==> config.mk <==
export PLATFORM = asap7
export DESIGN_NAME = lsu_mem_access
export DESIGN_NICKNAME = d
export VERILOG_FILES = /design/src/rtl/core_pkg.sv /design/src/rtl/lsu_load_align.sv /design/src/rtl/lsu_mem_access.sv
export SDC_FILE = /design/constraint.sdc
export NUM_CORES = 1
export LEC_CHECK = 0
export BUFFER_PORTS_ARGS = -buffer_cell BUFx3_ASAP7_75t_R
export CAP_MARGIN = 40
export CORE_UTILIZATION = 35
export CORNER = WC
export CTS_CLUSTER_DIAMETER = 40
export DETAILED_ROUTE_END_ITERATION = 16
export HOLD_SLACK_MARGIN = 8.0
export PLACE_DENSITY = 0.62
export SYNTH_ARGS = -nofsm -noshare
export SYNTH_HDL_FRONTEND = slang
export SYNTH_SLANG_ARGS = --single-unit
export TNS_END_PERCENT = 20
==> constraint.sdc <==
# times in ps, capacitances in fF
create_clock -name clk -period 920 [get_ports clk]
set_input_delay 0 -clock clk [delete_from_list [all_inputs] [get_ports clk]]
set_output_delay 0 -clock clk [all_outputs]
set_load 10 [all_outputs]
==> src/rtl/core_pkg.sv <==
// Shared core definitions: memory size codes (also used by ALU control),
// LSU state encoding and the size-code decode helpers.
package core_pkg;

  localparam logic [2:0] MEM_NONE = 3'b000;
  localparam logic [2:0] MEM_B    = 3'b001;
  localparam logic [2:0] MEM_H    = 3'b010;
  localparam logic [2:0] MEM_W    = 3'b011;
  localparam logic [2:0] MEM_BU   = 3'b101;
  localparam logic [2:0] MEM_HU   = 3'b110;

  typedef enum logic [1:0] {
    ST_IDLE = 2'd0,
    ST_REQ  = 2'd1,
    ST_DONE = 2'd2,
    ST_ERR  = 2'd3
  } lsu_state_e;

  function automatic logic mem_legal(input logic [2:0] m);
    return (m == MEM_B) || (m == MEM_H) || (m == MEM_W) ||
           (m == MEM_BU) || (m == MEM_HU);
  endfunction

  function automatic logic mem_misaligned(input logic [2:0] m, input logic [1:0] off);
    logic half;
    half = (m == MEM_H) || (m == MEM_HU);
    return (half && off[0]) || ((m == MEM_W) && (off != 2'b00));
  endfunction

  function automatic logic [3:0] mem_be(input logic [2:0] m, input logic [1:0] off);
    logic [3:0] be;
    case (m)
      MEM_B, MEM_BU: be = 4'b0001 << off;
      MEM_H, MEM_HU: be = 4'b0011 << off;
      MEM_W:         be = 4'b1111;
      default:       be = 4'b0000;
    endcase
    return be;
  endfunction

  // Store data is replicated across lanes; the byte enables pick the live one.
  function automatic logic [31:0] mem_store_data(input logic [2:0] m, input logic [31:0] d);
    logic [31:0] sd;
    case (m)
      MEM_B, MEM_BU: sd = {4{d[7:0]}};
      MEM_H, MEM_HU: sd = {2{d[15:0]}};
      default:       sd = d;
    endcase
    return sd;
  endfunction

endpackage

==> src/rtl/lsu_load_align.sv <==
// Combinational load lane select plus sign/zero extension for a 32-bit
// memory word; reusable by any block returning raw words.
module lsu_load_align
  import core_pkg::*;
(
  input  logic [2:0]  mem,
  input  logic [1:0]  lane,
  input  logic [31:0] word,
  output logic [31:0] data
);

  logic [31:0] shifted;

  always_comb begin
    shifted = word >> {lane, 3'b000};
    case (mem)
      MEM_B:   data = {{24{shifted[7]}}, shifted[7:0]};
      MEM_H:   data = {{16{shifted[15]}}, shifted[15:0]};
      MEM_BU:  data = {24'h0, shifted[7:0]};
      MEM_HU:  data = {16'h0, shifted[15:0]};
      default: data = word;
    endcase
  end

endmodule

==> src/rtl/lsu_mem_access.sv <==
// Load/store access unit: one data-memory transaction per start pulse,
// with alignment/legality checks, byte enables, store lane replication and timeout.
module lsu_mem_access
  import core_pkg::*;
#(
  parameter int ADDR_W  = 32,
  parameter int TIMEOUT = 15
) (
  input  logic              clk,
  input  logic              rst_n,
  input  logic              start,
  input  logic              is_store,
  input  logic [2:0]        mem,
  input  logic [ADDR_W-1:0] addr,
  input  logic [31:0]       wdata,
  output logic              busy,
  output logic              done,
  output logic              err,
  output logic [31:0]       rdata,
  output logic              dmem_req,
  output logic              dmem_we,
  output logic [3:0]        dmem_be,
  output logic [ADDR_W-1:0] dmem_addr,
  output logic [31:0]       dmem_wdata,
  input  logic [31:0]       dmem_rdata,
  input  logic              dmem_ack
);

  localparam int CNT_W = $clog2(TIMEOUT + 1);

  // Memory handshake: dmem_req is held high with stable addr/be/we/wdata until
  // the memory answers with dmem_ack in a cycle where dmem_req is high; that
  // cycle completes the transfer. Ack in any other cycle is ignored.

  lsu_state_e        state_q, state_d;
  logic [CNT_W-1:0]  cnt_q, cnt_d;
  logic              is_store_q, is_store_d;
  logic [2:0]        mem_q, mem_d;
  logic [ADDR_W-1:0] addr_q, addr_d;
  logic [31:0]       wdata_q, wdata_d;
  logic [31:0]       rdata_q, rdata_d;
  logic [31:0]       load_data;

  lsu_load_align u_align (
    .mem  (mem_q),
    .lane (addr_q[1:0]),
    .word (dmem_rdata),
    .data (load_data)
  );

  always_comb begin
    state_d    = state_q;
    cnt_d      = cnt_q;
    is_store_d = is_store_q;
    mem_d      = mem_q;
    addr_d     = addr_q;
    wdata_d    = wdata_q;
    rdata_d    = rdata_q;
    case (state_q)
      ST_IDLE: begin
        cnt_d = '0;
        if (start) begin
          is_store_d = is_store;
          mem_d      = mem;
          addr_d     = addr;
          wdata_d    = wdata;
          if (!mem_legal(mem) || mem_misaligned(mem, addr[1:0])) state_d = ST_ERR;
          else                                                   state_d = ST_REQ;
        end
      end
      ST_REQ: begin
        // Ack takes priority over the timeout expiring in the same cycle.
        if (dmem_ack) begin
          state_d = ST_DONE;
          if (!is_store_q) rdata_d = load_data;
        end else if (cnt_q == CNT_W'(TIMEOUT - 1)) begin
          state_d = ST_ERR;
        end else begin
          cnt_d = cnt_q + 1'b1;
        end
      end
      ST_DONE: state_d = ST_IDLE;
      ST_ERR:  state_d = ST_IDLE;
      default: state_d = ST_IDLE;
    endcase
  end

  always_ff @(posedge clk or negedge rst_n) begin
    if (!rst_n) begin
      state_q    <= ST_IDLE;
      cnt_q      <= '0;
      is_store_q <= 1'b0;
      mem_q      <= MEM_NONE;
      addr_q     <= '0;
      wdata_q    <= '0;
      rdata_q    <= '0;
    end else begin
      state_q    <= state_d;
      cnt_q      <= cnt_d;
      is_store_q <= is_store_d;
      mem_q      <= mem_d;
      addr_q     <= addr_d;
      wdata_q    <= wdata_d;
      rdata_q    <= rdata_d;
    end
  end

  always_comb begin
    busy       = (state_q != ST_IDLE);
    done       = (state_q == ST_DONE);
    err        = (state_q == ST_ERR);
    rdata      = rdata_q;
    dmem_req   = (state_q == ST_REQ);
    dmem_we    = 1'b0;
    dmem_be    = 4'b0000;
    dmem_addr  = '0;
    dmem_wdata = 32'h0;
    if (dmem_req) begin
      dmem_we    = is_store_q;
      dmem_be    = mem_be(mem_q, addr_q[1:0]);
      dmem_addr  = {addr_q[ADDR_W-1:2], 2'b00};
      dmem_wdata = mem_store_data(mem_q, wdata_q);
    end
  end

endmodule

==> results of run 1 <==
-- power breakdown --
part	switching (W)	leakage (nW)	internal, W
clock	0.0000424	29.3	0.0000190
sequential	0.0000442	245	0.000177
combinational	0.000331	1250	0.000236
total	0.000418	1520	0.000433
-- critical path, delay by kind of cell (launching register included) --
| family | cells | cell delay, ps |
|---|---|---|
| flip-flops | 1 | 167 |
| buffers and inverters | 1 | 100 |
| AND/OR/NAND/NOR | 2 | 276 |
| AO/OA/AOI/OAI | 2 | 133 |
-- repair_timing --
item / CTS / global route
endpoints found under the hold margin: 161 / 106
hold buffers: 200 / 183
setup endpoints to repair: 0 / 0
-- area by class of cell --
| class | count | area (um2) | area share |
|---|---|---|---|
| clock buffer | 9 | 0.919 | 0.00667 |
| clock inverter | 7 | 1.63 | 0.0119 |
| inverter | 52 | 2.33 | 0.0169 |
| multi-input combinational | 376 | 37.9 | 0.275 |
| sequential | 106 | 40.2 | 0.292 |
| tap | 114 | 3.32 | 0.0241 |
| tie | 108 | 4.72 | 0.0343 |
| timing repair buffer | 597 | 46.7 | 0.339 |
-- Yosys cell counts (10+ instances only) --
library cell,instances
AO21x1_ASAP7_75t_R,87
AND3x1_ASAP7_75t_R,13
NOR2x1_ASAP7_75t_R,110
OA21x2_ASAP7_75t_R,20
OA211x2_ASAP7_75t_R,21
NAND2x1_ASAP7_75t_R,28
AND2x2_ASAP7_75t_R,19
BUFx2_ASAP7_75t_R,52
DFFASRHQNx1_ASAP7_75t_R,106
OA22x2_ASAP7_75t_R,18
AO221x2_ASAP7_75t_R,10
INVx1_ASAP7_75t_R,49
-- sequential cells by signal, indices dropped and copies added (netlist names) --
register,count
is_store_q,1
cnt_q,4
mem_q,3
wdata_q,32
state_q,2
rdata,32
addr_q,32
-- how the worst max path moves through the flow --
stage / startpoint / to / slack [ps] / cells past startpoint
floorplan: state_q[0] / rdata[21] / 496 / 8
global placement: state_q[1] / rdata[14] / 230 / 5
detailed placement: state_q[1] / rdata[14] / 223 / 5
CTS: mem_q[0] / dmem_wdata[26] / 199 / 7
global route: mem_q[0] / dmem_wdata[30] / 167 / 7
finish: state_q[1] / rdata[12] / 203 / 5
-- kinds of logic after synthesis --
family / count (synthesis) / share of synthesized area
AOI/OAI and AO/OA: 191 / 0.251
and+or+nand+nor: 184 / 0.193
buffers and inverters: 111 / 0.0806
DFF: 106 / 0.473
other: 2 / 0.00103
xor gates and xnor gates: 1 / 0.00189
-- metrics by stage --
stage	instance area, um2	util
after floorplan	89.6	-
after global placement	107	0.448
after detailed placement	107	0.448
after CTS	124	0.520
after global routing	138	0.575
final	138	0.575
-- layer usage --
metal | vias to the layer above | wire length, um | global-route usage | part of all wire
M6 | 0 | 0 | 0 | 0
M5 | 2 | 91 | 0.0264 | 0.035
M7 | - | 0 | 0 | 0
M1 | 3206 | - | - | -
M2 | 4504 | 940 | 0.209 | 0.36
M4 | 113 | 304 | 0.0404 | 0.12
M3 | 627 | 1250 | 0.176 | 0.48
==> flow_summary.html, run 1 <==
<table>
<tr><th>Metric</th><th>Value</th></tr>
<tr><th colspan="2">Final layout</th></tr>
<tr><td>Non-filler instance count after layout</td><td>1369</td></tr>
<tr><td>Number of nets in the layout</td><td>1354</td></tr>
<tr><td>ANT cells</td><td>0</td></tr>
<tr><td>Commonest cells after routing, fill and taps aside</td><td>BUFx2_ASAP7_75t_R, BUFx3_ASAP7_75t_R, NOR2x1_ASAP7_75t_R</td></tr>
<tr><td>Filler cell count</td><td>1168</td></tr>
<tr><td>Fraction of final layout cells sized beyond drive strength 1</td><td>0.573</td></tr>
<tr><td>Layout overhead on the synthesized area</td><td>62.0%</td></tr>
<tr><td>Most common cell after layout, fill and taps aside</td><td>BUFx2_ASAP7_75t_R</td></tr>
<tr><th colspan="2">Routing</th></tr>
<tr><td>Routed wirelength normalized by instance count</td><td>1.89 um</td></tr>
<tr><td>Antenna Nets Post-Route</td><td>0</td></tr>
<tr><td>Number of remaining DRC errors</td><td>0</td></tr>
<tr><td>Via count normalized by instance count</td><td>6.17</td></tr>
<tr><td>Number of vias in the routed layout</td><td>8452</td></tr>
<tr><td>Drt pass-1 iters</td><td>4</td></tr>
<tr><td>Routed wire length</td><td>2590 um</td></tr>
<tr><td>1st-iter DRT viols</td><td>207</td></tr>
<tr><th colspan="2">Floorplan</th></tr>
<tr><td>Die boundary width</td><td>17.6 um</td></tr>
<tr><td>Standard-cell row count</td><td>57</td></tr>
<tr><td>Die Outline Area</td><td>309 um2</td></tr>
<tr><td>Initial Util</td><td>0.355</td></tr>
<tr><td>DIE HEIGHT</td><td>17.6 um</td></tr>
<tr><td>Total I/O pin count</td><td>209</td></tr>
<tr><td>Core outline area</td><td>239 um2</td></tr>
<tr><th colspan="2">STA</th></tr>
<tr><td>Final critical path time including I/O delays and setup</td><td>717 ps</td></tr>
<tr><td>Final Max Slew Viols</td><td>0</td></tr>
<tr><td>Total setup violations reported at the end of the flow</td><td>0</td></tr>
<tr><td>Final-report hold violation count</td><td>0</td></tr>
<tr><td>Period utilisation layout</td><td>0.779</td></tr>
<tr><td>Worst clock skew on the final layout</td><td>9.10 ps</td></tr>
<tr><td>Relative slew margins</td><td>0.239</td></tr>
<tr><td>Setup TNS Final</td><td>0 ps</td></tr>
<tr><td>F_max</td><td>1400 MHz</td></tr>
<tr><td>RSZ-0062 raised after global routing</td><td>no</td></tr>
<tr><td>Worst setup margin</td><td>203 ps</td></tr>
<tr><td>Post-Route Hold Slack</td><td>15.6 ps</td></tr>
<tr><td>Worst slew pin tran</td><td>243 ps</td></tr>
<tr><th colspan="2">Yosys</th></tr>
<tr><td>Number of synthesized register bits</td><td>106</td></tr>
<tr><td>Cell Area, Synth</td><td>85.0 um2</td></tr>
<tr><td>Cell types occupying the most area after synthesis</td><td>DFFASRHQNx1_ASAP7_75t_R, NOR2x1_ASAP7_75t_R, AO21x1_ASAP7_75t_R, BUFx2_ASAP7_75t_R, OA22x2_ASAP7_75t_R</td></tr>
<tr><td>Cell accounting for the most synthesized area</td><td>DFFASRHQNx1_ASAP7_75t_R</td></tr>
<tr><td>Syn_area_per_cell</td><td>0.143 um2</td></tr>
<tr><td>Cells after synthesis</td><td>595</td></tr>
<tr><td>Sequential element share of the synthesized area</td><td>0.473</td></tr>
<tr><td>Share of async-settable or async-resettable flops after synthesis</td><td>1.00</td></tr>
<tr><td>Count of distinct cell types in the synthesized netlist</td><td>34</td></tr>
<tr><td>Leading register cell type out of synthesis</td><td>DFFASRHQNx1_ASAP7_75t_R</td></tr>
<tr><td>Count of synthesis-stage warnings from yosys</td><td>1</td></tr>
<tr><td>Area fraction of the dominant cell type after synthesis</td><td>0.473</td></tr>
<tr><th colspan="2">Placement</th></tr>
<tr><td>Placed Cells incl. Taps</td><td>970</td></tr>
<tr><td>DPL Wire Length</td><td>1660 um</td></tr>
<tr><td>Worst slack, placed</td><td>223 ps</td></tr>
<tr><td>Routability Congestion</td><td>0.559</td></tr>
<tr><td>Quantity of I/O buffers inserted on ports</td><td>206</td></tr>
<tr><th colspan="2">Power</th></tr>
<tr><td>Pwr dens</td><td>6190 nW/um2</td></tr>
<tr><td>Maximum ir drop on the vdd rail</td><td>0.00247 V</td></tr>
<tr><td>PnR Total Power</td><td>0.000852 W</td></tr>
<tr><td>Lkg Pwr</td><td>1520 nW</td></tr>
<tr><th colspan="2">Global route</th></tr>
<tr><td>Global-route wire length before repair</td><td>3580 um</td></tr>
<tr><td>Pin count of the biggest net entering global routing</td><td>71</td></tr>
<tr><td>Total routing usage reported by global routing</td><td>0.0917</td></tr>
<tr><td>Via count of the first global-routing pass</td><td>6948</td></tr>
<tr><td>Sum of overflow across all layers after global routing</td><td>0</td></tr>
<tr><th colspan="2">Worst setup path</th></tr>
<tr><td>R2R Setup Slk</td><td>203 ps</td></tr>
<tr><td>Path depth of the worst reg2reg path</td><td>5</td></tr>
<tr><td>Master of the slowest instance on the critical path</td><td>DFFASRHQNx1_ASAP7_75t_R</td></tr>
<tr><td>Worst endpoint required time</td><td>995 ps</td></tr>
<tr><td>Critical setup path kind</td><td>flop to flop</td></tr>
<tr><td>Ordered list of cells on the worst path</td><td>NAND2x2, INVx2, NAND3x1, AO21x1, OA22x2</td></tr>
<tr><td>Worst path max stage delay</td><td>167 ps</td></tr>
<tr><td>RR Startpoint</td><td>state_q[1]</td></tr>
<tr><td>Data arrival at the endpoint of the critical path</td><td>792 ps</td></tr>
<tr><td>Type of origin of the critical path</td><td>flop</td></tr>
<tr><td>Worst reg2reg path endpoint</td><td>rdata[12]</td></tr>
<tr><td>CP endpoint kind</td><td>flop</td></tr>
<tr><td>Peak fanout along the critical path</td><td>25</td></tr>
<tr><th colspan="2">CTS</th></tr>
<tr><td>Clock Sink Count</td><td>106</td></tr>
<tr><td>Root buffer selected by CTS</td><td>BUFx4_ASAP7_75t_R</td></tr>
<tr><td>Latest clock arrival within the worst-skew pair</td><td>101 ps</td></tr>
<tr><td>Number of buffers inserted by post-CTS setup repair</td><td>0</td></tr>
<tr><td>Total clock buffers created by CTS</td><td>9</td></tr>
<tr><td>CTS tree</td><td>done</td></tr>
<tr><td>Deepest level of the CTS H-tree</td><td>3</td></tr>
<tr><td>Max Root-Sink Buffers</td><td>2</td></tr>
<tr><td>Clock-pin slew of the registers on the worst-case setup and hold paths</td><td>53 ps</td></tr>
<tr><th colspan="2">Hold path</th></tr>
<tr><td>Startpoint of the lowest-slack hold path</td><td>dmem_rdata[29]</td></tr>
<tr><td>Number of cells traversed by the worst hold path</td><td>5</td></tr>
<tr><td>Hold path endpoint</td><td>rdata[29]</td></tr>
<tr><td>Min-Delay Path Class</td><td>input pin to flop</td></tr>
<tr><th colspan="2">Status</th></tr>
<tr><td>Run status</td><td>complete, no violations</td></tr>
<tr><th colspan="2">Flow run</th></tr>
<tr><td>Maximum capacitance violations</td><td>0</td></tr>
</table>
No activity file was read; power rests on OpenSTA's default activity.
==> inputs of run 2 (changes only) <==
==> constraint.sdc (replaced) <==
# times in ps, capacitances in fF
create_clock -name clk -period 675 [get_ports clk]
set_input_delay 0 -clock clk [delete_from_list [all_inputs] [get_ports clk]]
set_output_delay 0 -clock clk [all_outputs]
set_load 10 [all_outputs]
==> flow_summary.html, run 2 (synthesis gave the netlist of run 1 again) <==
<table>
<tr><th>Metric</th><th>Value</th></tr>
<tr><th colspan="2">Routing</th></tr>
<tr><td>Via count normalized by instance count</td><td>6.13 (-0.71%)</td></tr>
<tr><td>Top Metal Used</td><td>M5</td></tr>
<tr><td>Routed wirelength normalized by instance count</td><td>1.88 um (-0.47%)</td></tr>
<tr><td>DR WL M4</td><td>321 um (+5.6%)</td></tr>
<tr><td>Routed wire length</td><td>2590 um (about the same)</td></tr>
<tr><td>Number of vias in the routed layout</td><td>8435 (-0.20%)</td></tr>
<tr><td>1st-iter DRT viols</td><td>238 (+15%)</td></tr>
<tr><td>Drt pass-1 iters</td><td>4 (unchanged)</td></tr>
<tr><td>Detailed-routed wire length on M3</td><td>1260 um (+0.72%)</td></tr>
<tr><td>M2 routed wirelength after detailed routing</td><td>917 um (-2.4%)</td></tr>
<tr><td>Number of remaining DRC errors</td><td>0 (unchanged)</td></tr>
<tr><td>Antenna Nets Post-Route</td><td>0 (unchanged)</td></tr>
<tr><th colspan="2">Power</th></tr>
<tr><td>Lkg Pwr</td><td>1530 nW (+0.82%)</td></tr>
<tr><td>Pwr dens</td><td>8400 nW/um2 (+36%)</td></tr>
<tr><td>Maximum ir drop on the vdd rail</td><td>0.00297 V (+20%)</td></tr>
<tr><th colspan="2">Final layout</th></tr>
<tr><td>Commonest cells after routing, fill and taps aside</td><td>BUFx2_ASAP7_75t_R, BUFx3_ASAP7_75t_R, NOR2x1_ASAP7_75t_R</td></tr>
<tr><td>Most common cell after layout, fill and taps aside</td><td>BUFx2_ASAP7_75t_R</td></tr>
<tr><td>Fraction of final layout cells sized beyond drive strength 1</td><td>0.576 (+0.00316)</td></tr>
<tr><td>Filler cell count</td><td>1267 (+8.5%)</td></tr>
<tr><td>ANT cells</td><td>0 (unchanged)</td></tr>
<tr><td>Design Area, Final</td><td>139 um2 (+0.68%)</td></tr>
<tr><td>Number of nets in the layout</td><td>1361 (+0.52%)</td></tr>
<tr><td>Layout overhead on the synthesized area</td><td>63.1%</td></tr>
<tr><th colspan="2">CTS</th></tr>
<tr><td>Clock-pin slew of the registers on the worst-case setup and hold paths</td><td>55 ps (+3 ps)</td></tr>
<tr><td>Number of buffers inserted by post-CTS setup repair</td><td>0 (unchanged)</td></tr>
<tr><td>CTS tree</td><td>done</td></tr>
<tr><td>Clock Sink Count</td><td>106 (unchanged)</td></tr>
<tr><td>Latest clock arrival within the worst-skew pair</td><td>100 ps (about the same)</td></tr>
<tr><td>Root buffer selected by CTS</td><td>BUFx4_ASAP7_75t_R</td></tr>
<tr><td>Total clock buffers created by CTS</td><td>9 (unchanged)</td></tr>
<tr><td>Deepest level of the CTS H-tree</td><td>3 (unchanged)</td></tr>
<tr><td>Max Root-Sink Buffers</td><td>2 (unchanged)</td></tr>
<tr><th colspan="2">Worst setup path</th></tr>
<tr><td>RR Startpoint</td><td>state_q[0]</td></tr>
<tr><td>Worst endpoint required time</td><td>675 ps (-320 ps)</td></tr>
<tr><td>Worst path buffer plus inverter count</td><td>3 (+2)</td></tr>
<tr><td>Ordered list of cells on the worst path</td><td>INVx1, NAND2x1, BUFx2, OA22x2, OA21x2, NOR2x1, BUFx3</td></tr>
<tr><td>Critical setup path kind</td><td>flop to output pin</td></tr>
<tr><td>Crit-path leading delay family</td><td>buffers and inverters</td></tr>
<tr><td>Master of the slowest instance on the critical path</td><td>DFFASRHQNx1_ASAP7_75t_R</td></tr>
<tr><td>Launch point of the worst path</td><td>mem_q[0]</td></tr>
<tr><td>Worst path max stage delay</td><td>140 ps (-26 ps)</td></tr>
<tr><td>Peak fanout along the critical path</td><td>25 (unchanged)</td></tr>
<tr><td>Data arrival at the endpoint of the critical path</td><td>628 ps (-164 ps)</td></tr>
<tr><td>Type of origin of the critical path</td><td>flop</td></tr>
<tr><td>CP endpoint kind</td><td>output pin</td></tr>
<tr><th colspan="2">Hold path</th></tr>
<tr><td>Startpoint of the lowest-slack hold path</td><td>dmem_rdata[24]</td></tr>
<tr><td>Min-Delay Path Class</td><td>input pin to flop</td></tr>
<tr><th colspan="2">STA</th></tr>
<tr><td>Post-Route Hold Slack</td><td>14.9 ps (-0.725 ps)</td></tr>
<tr><td>Final critical path time including I/O delays and setup</td><td>628 ps</td></tr>
<tr><td>Final Max Slew Viols</td><td>0 (unchanged)</td></tr>
<tr><td>Final-report hold violation count</td><td>0 (unchanged)</td></tr>
<tr><td>Setup TNS Final</td><td>0 ps (unchanged)</td></tr>
<tr><td>Relative slew margins</td><td>0.163 (-0.0763)</td></tr>
<tr><td>F_max</td><td>1590 MHz</td></tr>
<tr><td>Period utilisation layout</td><td>0.930</td></tr>
<tr><td>Worst clock skew on the final layout</td><td>8.10 ps (-0.994 ps)</td></tr>
<tr><td>RSZ-0062 raised after global routing</td><td>no</td></tr>
<tr><td>Total setup violations reported at the end of the flow</td><td>0 (unchanged)</td></tr>
<tr><td>Worst slew pin tran</td><td>268 ps (+24.4 ps)</td></tr>
<tr><th colspan="2">Floorplan</th></tr>
<tr><td>Core outline area</td><td>239 um2 (unchanged)</td></tr>
<tr><td>Die Outline Area</td><td>309 um2 (unchanged)</td></tr>
<tr><td>Standard-cell row count</td><td>57 (unchanged)</td></tr>
<tr><td>DIE HEIGHT</td><td>17.6 um (unchanged)</td></tr>
<tr><td>Initial Util</td><td>0.355 (unchanged)</td></tr>
<tr><td>Total I/O pin count</td><td>209 (unchanged)</td></tr>
<tr><td>Die boundary width</td><td>17.6 um (unchanged)</td></tr>
<tr><th colspan="2">Placement</th></tr>
<tr><td>Routability Congestion</td><td>0.563 (+0.70%)</td></tr>
<tr><td>DPL Wire Length</td><td>1670 um (+0.87%)</td></tr>
<tr><td>Cell Area, Placed</td><td>108 um2 (+0.48%)</td></tr>
<tr><td>Quantity of I/O buffers inserted on ports</td><td>206 (unchanged)</td></tr>
<tr><th colspan="2">Global route</th></tr>
<tr><td>Total routing usage reported by global routing</td><td>0.0911 (-0.000596)</td></tr>
<tr><td>Pin count of the biggest net entering global routing</td><td>65 (-8.5%)</td></tr>
<tr><td>Sum of overflow across all layers after global routing</td><td>0 (unchanged)</td></tr>
<tr><td>Global-route wire length before repair</td><td>3570 um (-0.28%)</td></tr>
<tr><td>Via count of the first global-routing pass</td><td>7100 (+2.2%)</td></tr>
<tr><th colspan="2">Flow run</th></tr>
<tr><td>Maximum capacitance violations</td><td>0 (unchanged)</td></tr>
<tr><th colspan="2">Status</th></tr>
<tr><td>Run status</td><td>complete, no violations</td></tr>
</table>
-- run 2: cell count changes in the layout (fill, tap and decap cells not counted), sizes merged --
cell and change:
CKINVDC +1, BUF +7, INV -1
-- run 2: worst min-delay path, stage by stage --
cell and delay (ps):
BUFx2_ASAP7_75t_R 23, BUFx3_ASAP7_75t_R 27, BUFx2_ASAP7_75t_R 30, AO221x2_ASAP7_75t_R 42, BUFx2_ASAP7_75t_R 28
-- run 2: layout make-up --
| class | instances | area [um2] | share of cell area |
|---|---|---|---|
| Sequential cell | 106 | 40.2 | 0.290 |
| Inverter | 52 | 2.33 | 0.0168 |
| Clock buffer | 9 | 0.919 | 0.00663 |
| Tie cell | 108 | 4.72 | 0.0341 |
| Timing Repair Buffer | 604 | 47.3 | 0.342 |
| Tap cell | 114 | 3.32 | 0.0240 |
| Multi-Input combinational cell | 376 | 37.9 | 0.274 |
| Clock inverter | 7 | 1.88 | 0.0136 |
-- run 2: per-layer routing --
metal | vias to the layer above | global-route usage
M1 | 3220 | -
M5 | 0 | 0.0247
M4 | 107 | 0.0412
M3 | 591 | 0.178
M2 | 4517 | 0.205
M7 | - | 0
M6 | 0 | 0
-- run 2: final timing paths --
kind,cells after the start,endpoint,slack [ps]
worst min-delay path,5,rdata[24],15
worst min register to register,1,cnt_q[2],91
max in group asynchronous,8,addr_q[9],545
worst max register to register,7,rdata[21],127
worst max-delay path,7,dmem_wdata[24],47
min in group asynchronous,6,wdata_q[27],26
-- run 2: what timing repair did --
action / CTS / global route
endpoints found under the hold margin: 148 / 106
endpoints found under the setup margin: 0 / 8
hold buffers: 199 / 186
-- run 2: per-stage QoR --
stage	power [W]	cells	setup WS, ps	util
final	0.00116	1376	47.3	0.579
after CTS	0.00113	1190	24.7	0.522
after global placement	0.000982	975	151	0.450
after detailed placement	0.000983	975	145	0.450
after floorplan	0.000860	701	251	-
after global routing	0.00120	1376	13.0	0.579
-- run 2: where the power goes --
group | switching, W | internal [W]
Combinational | 0.000458 | 0.000325
Clock | 0.0000577 | 0.0000260
Sequential | 0.0000550 | 0.000242
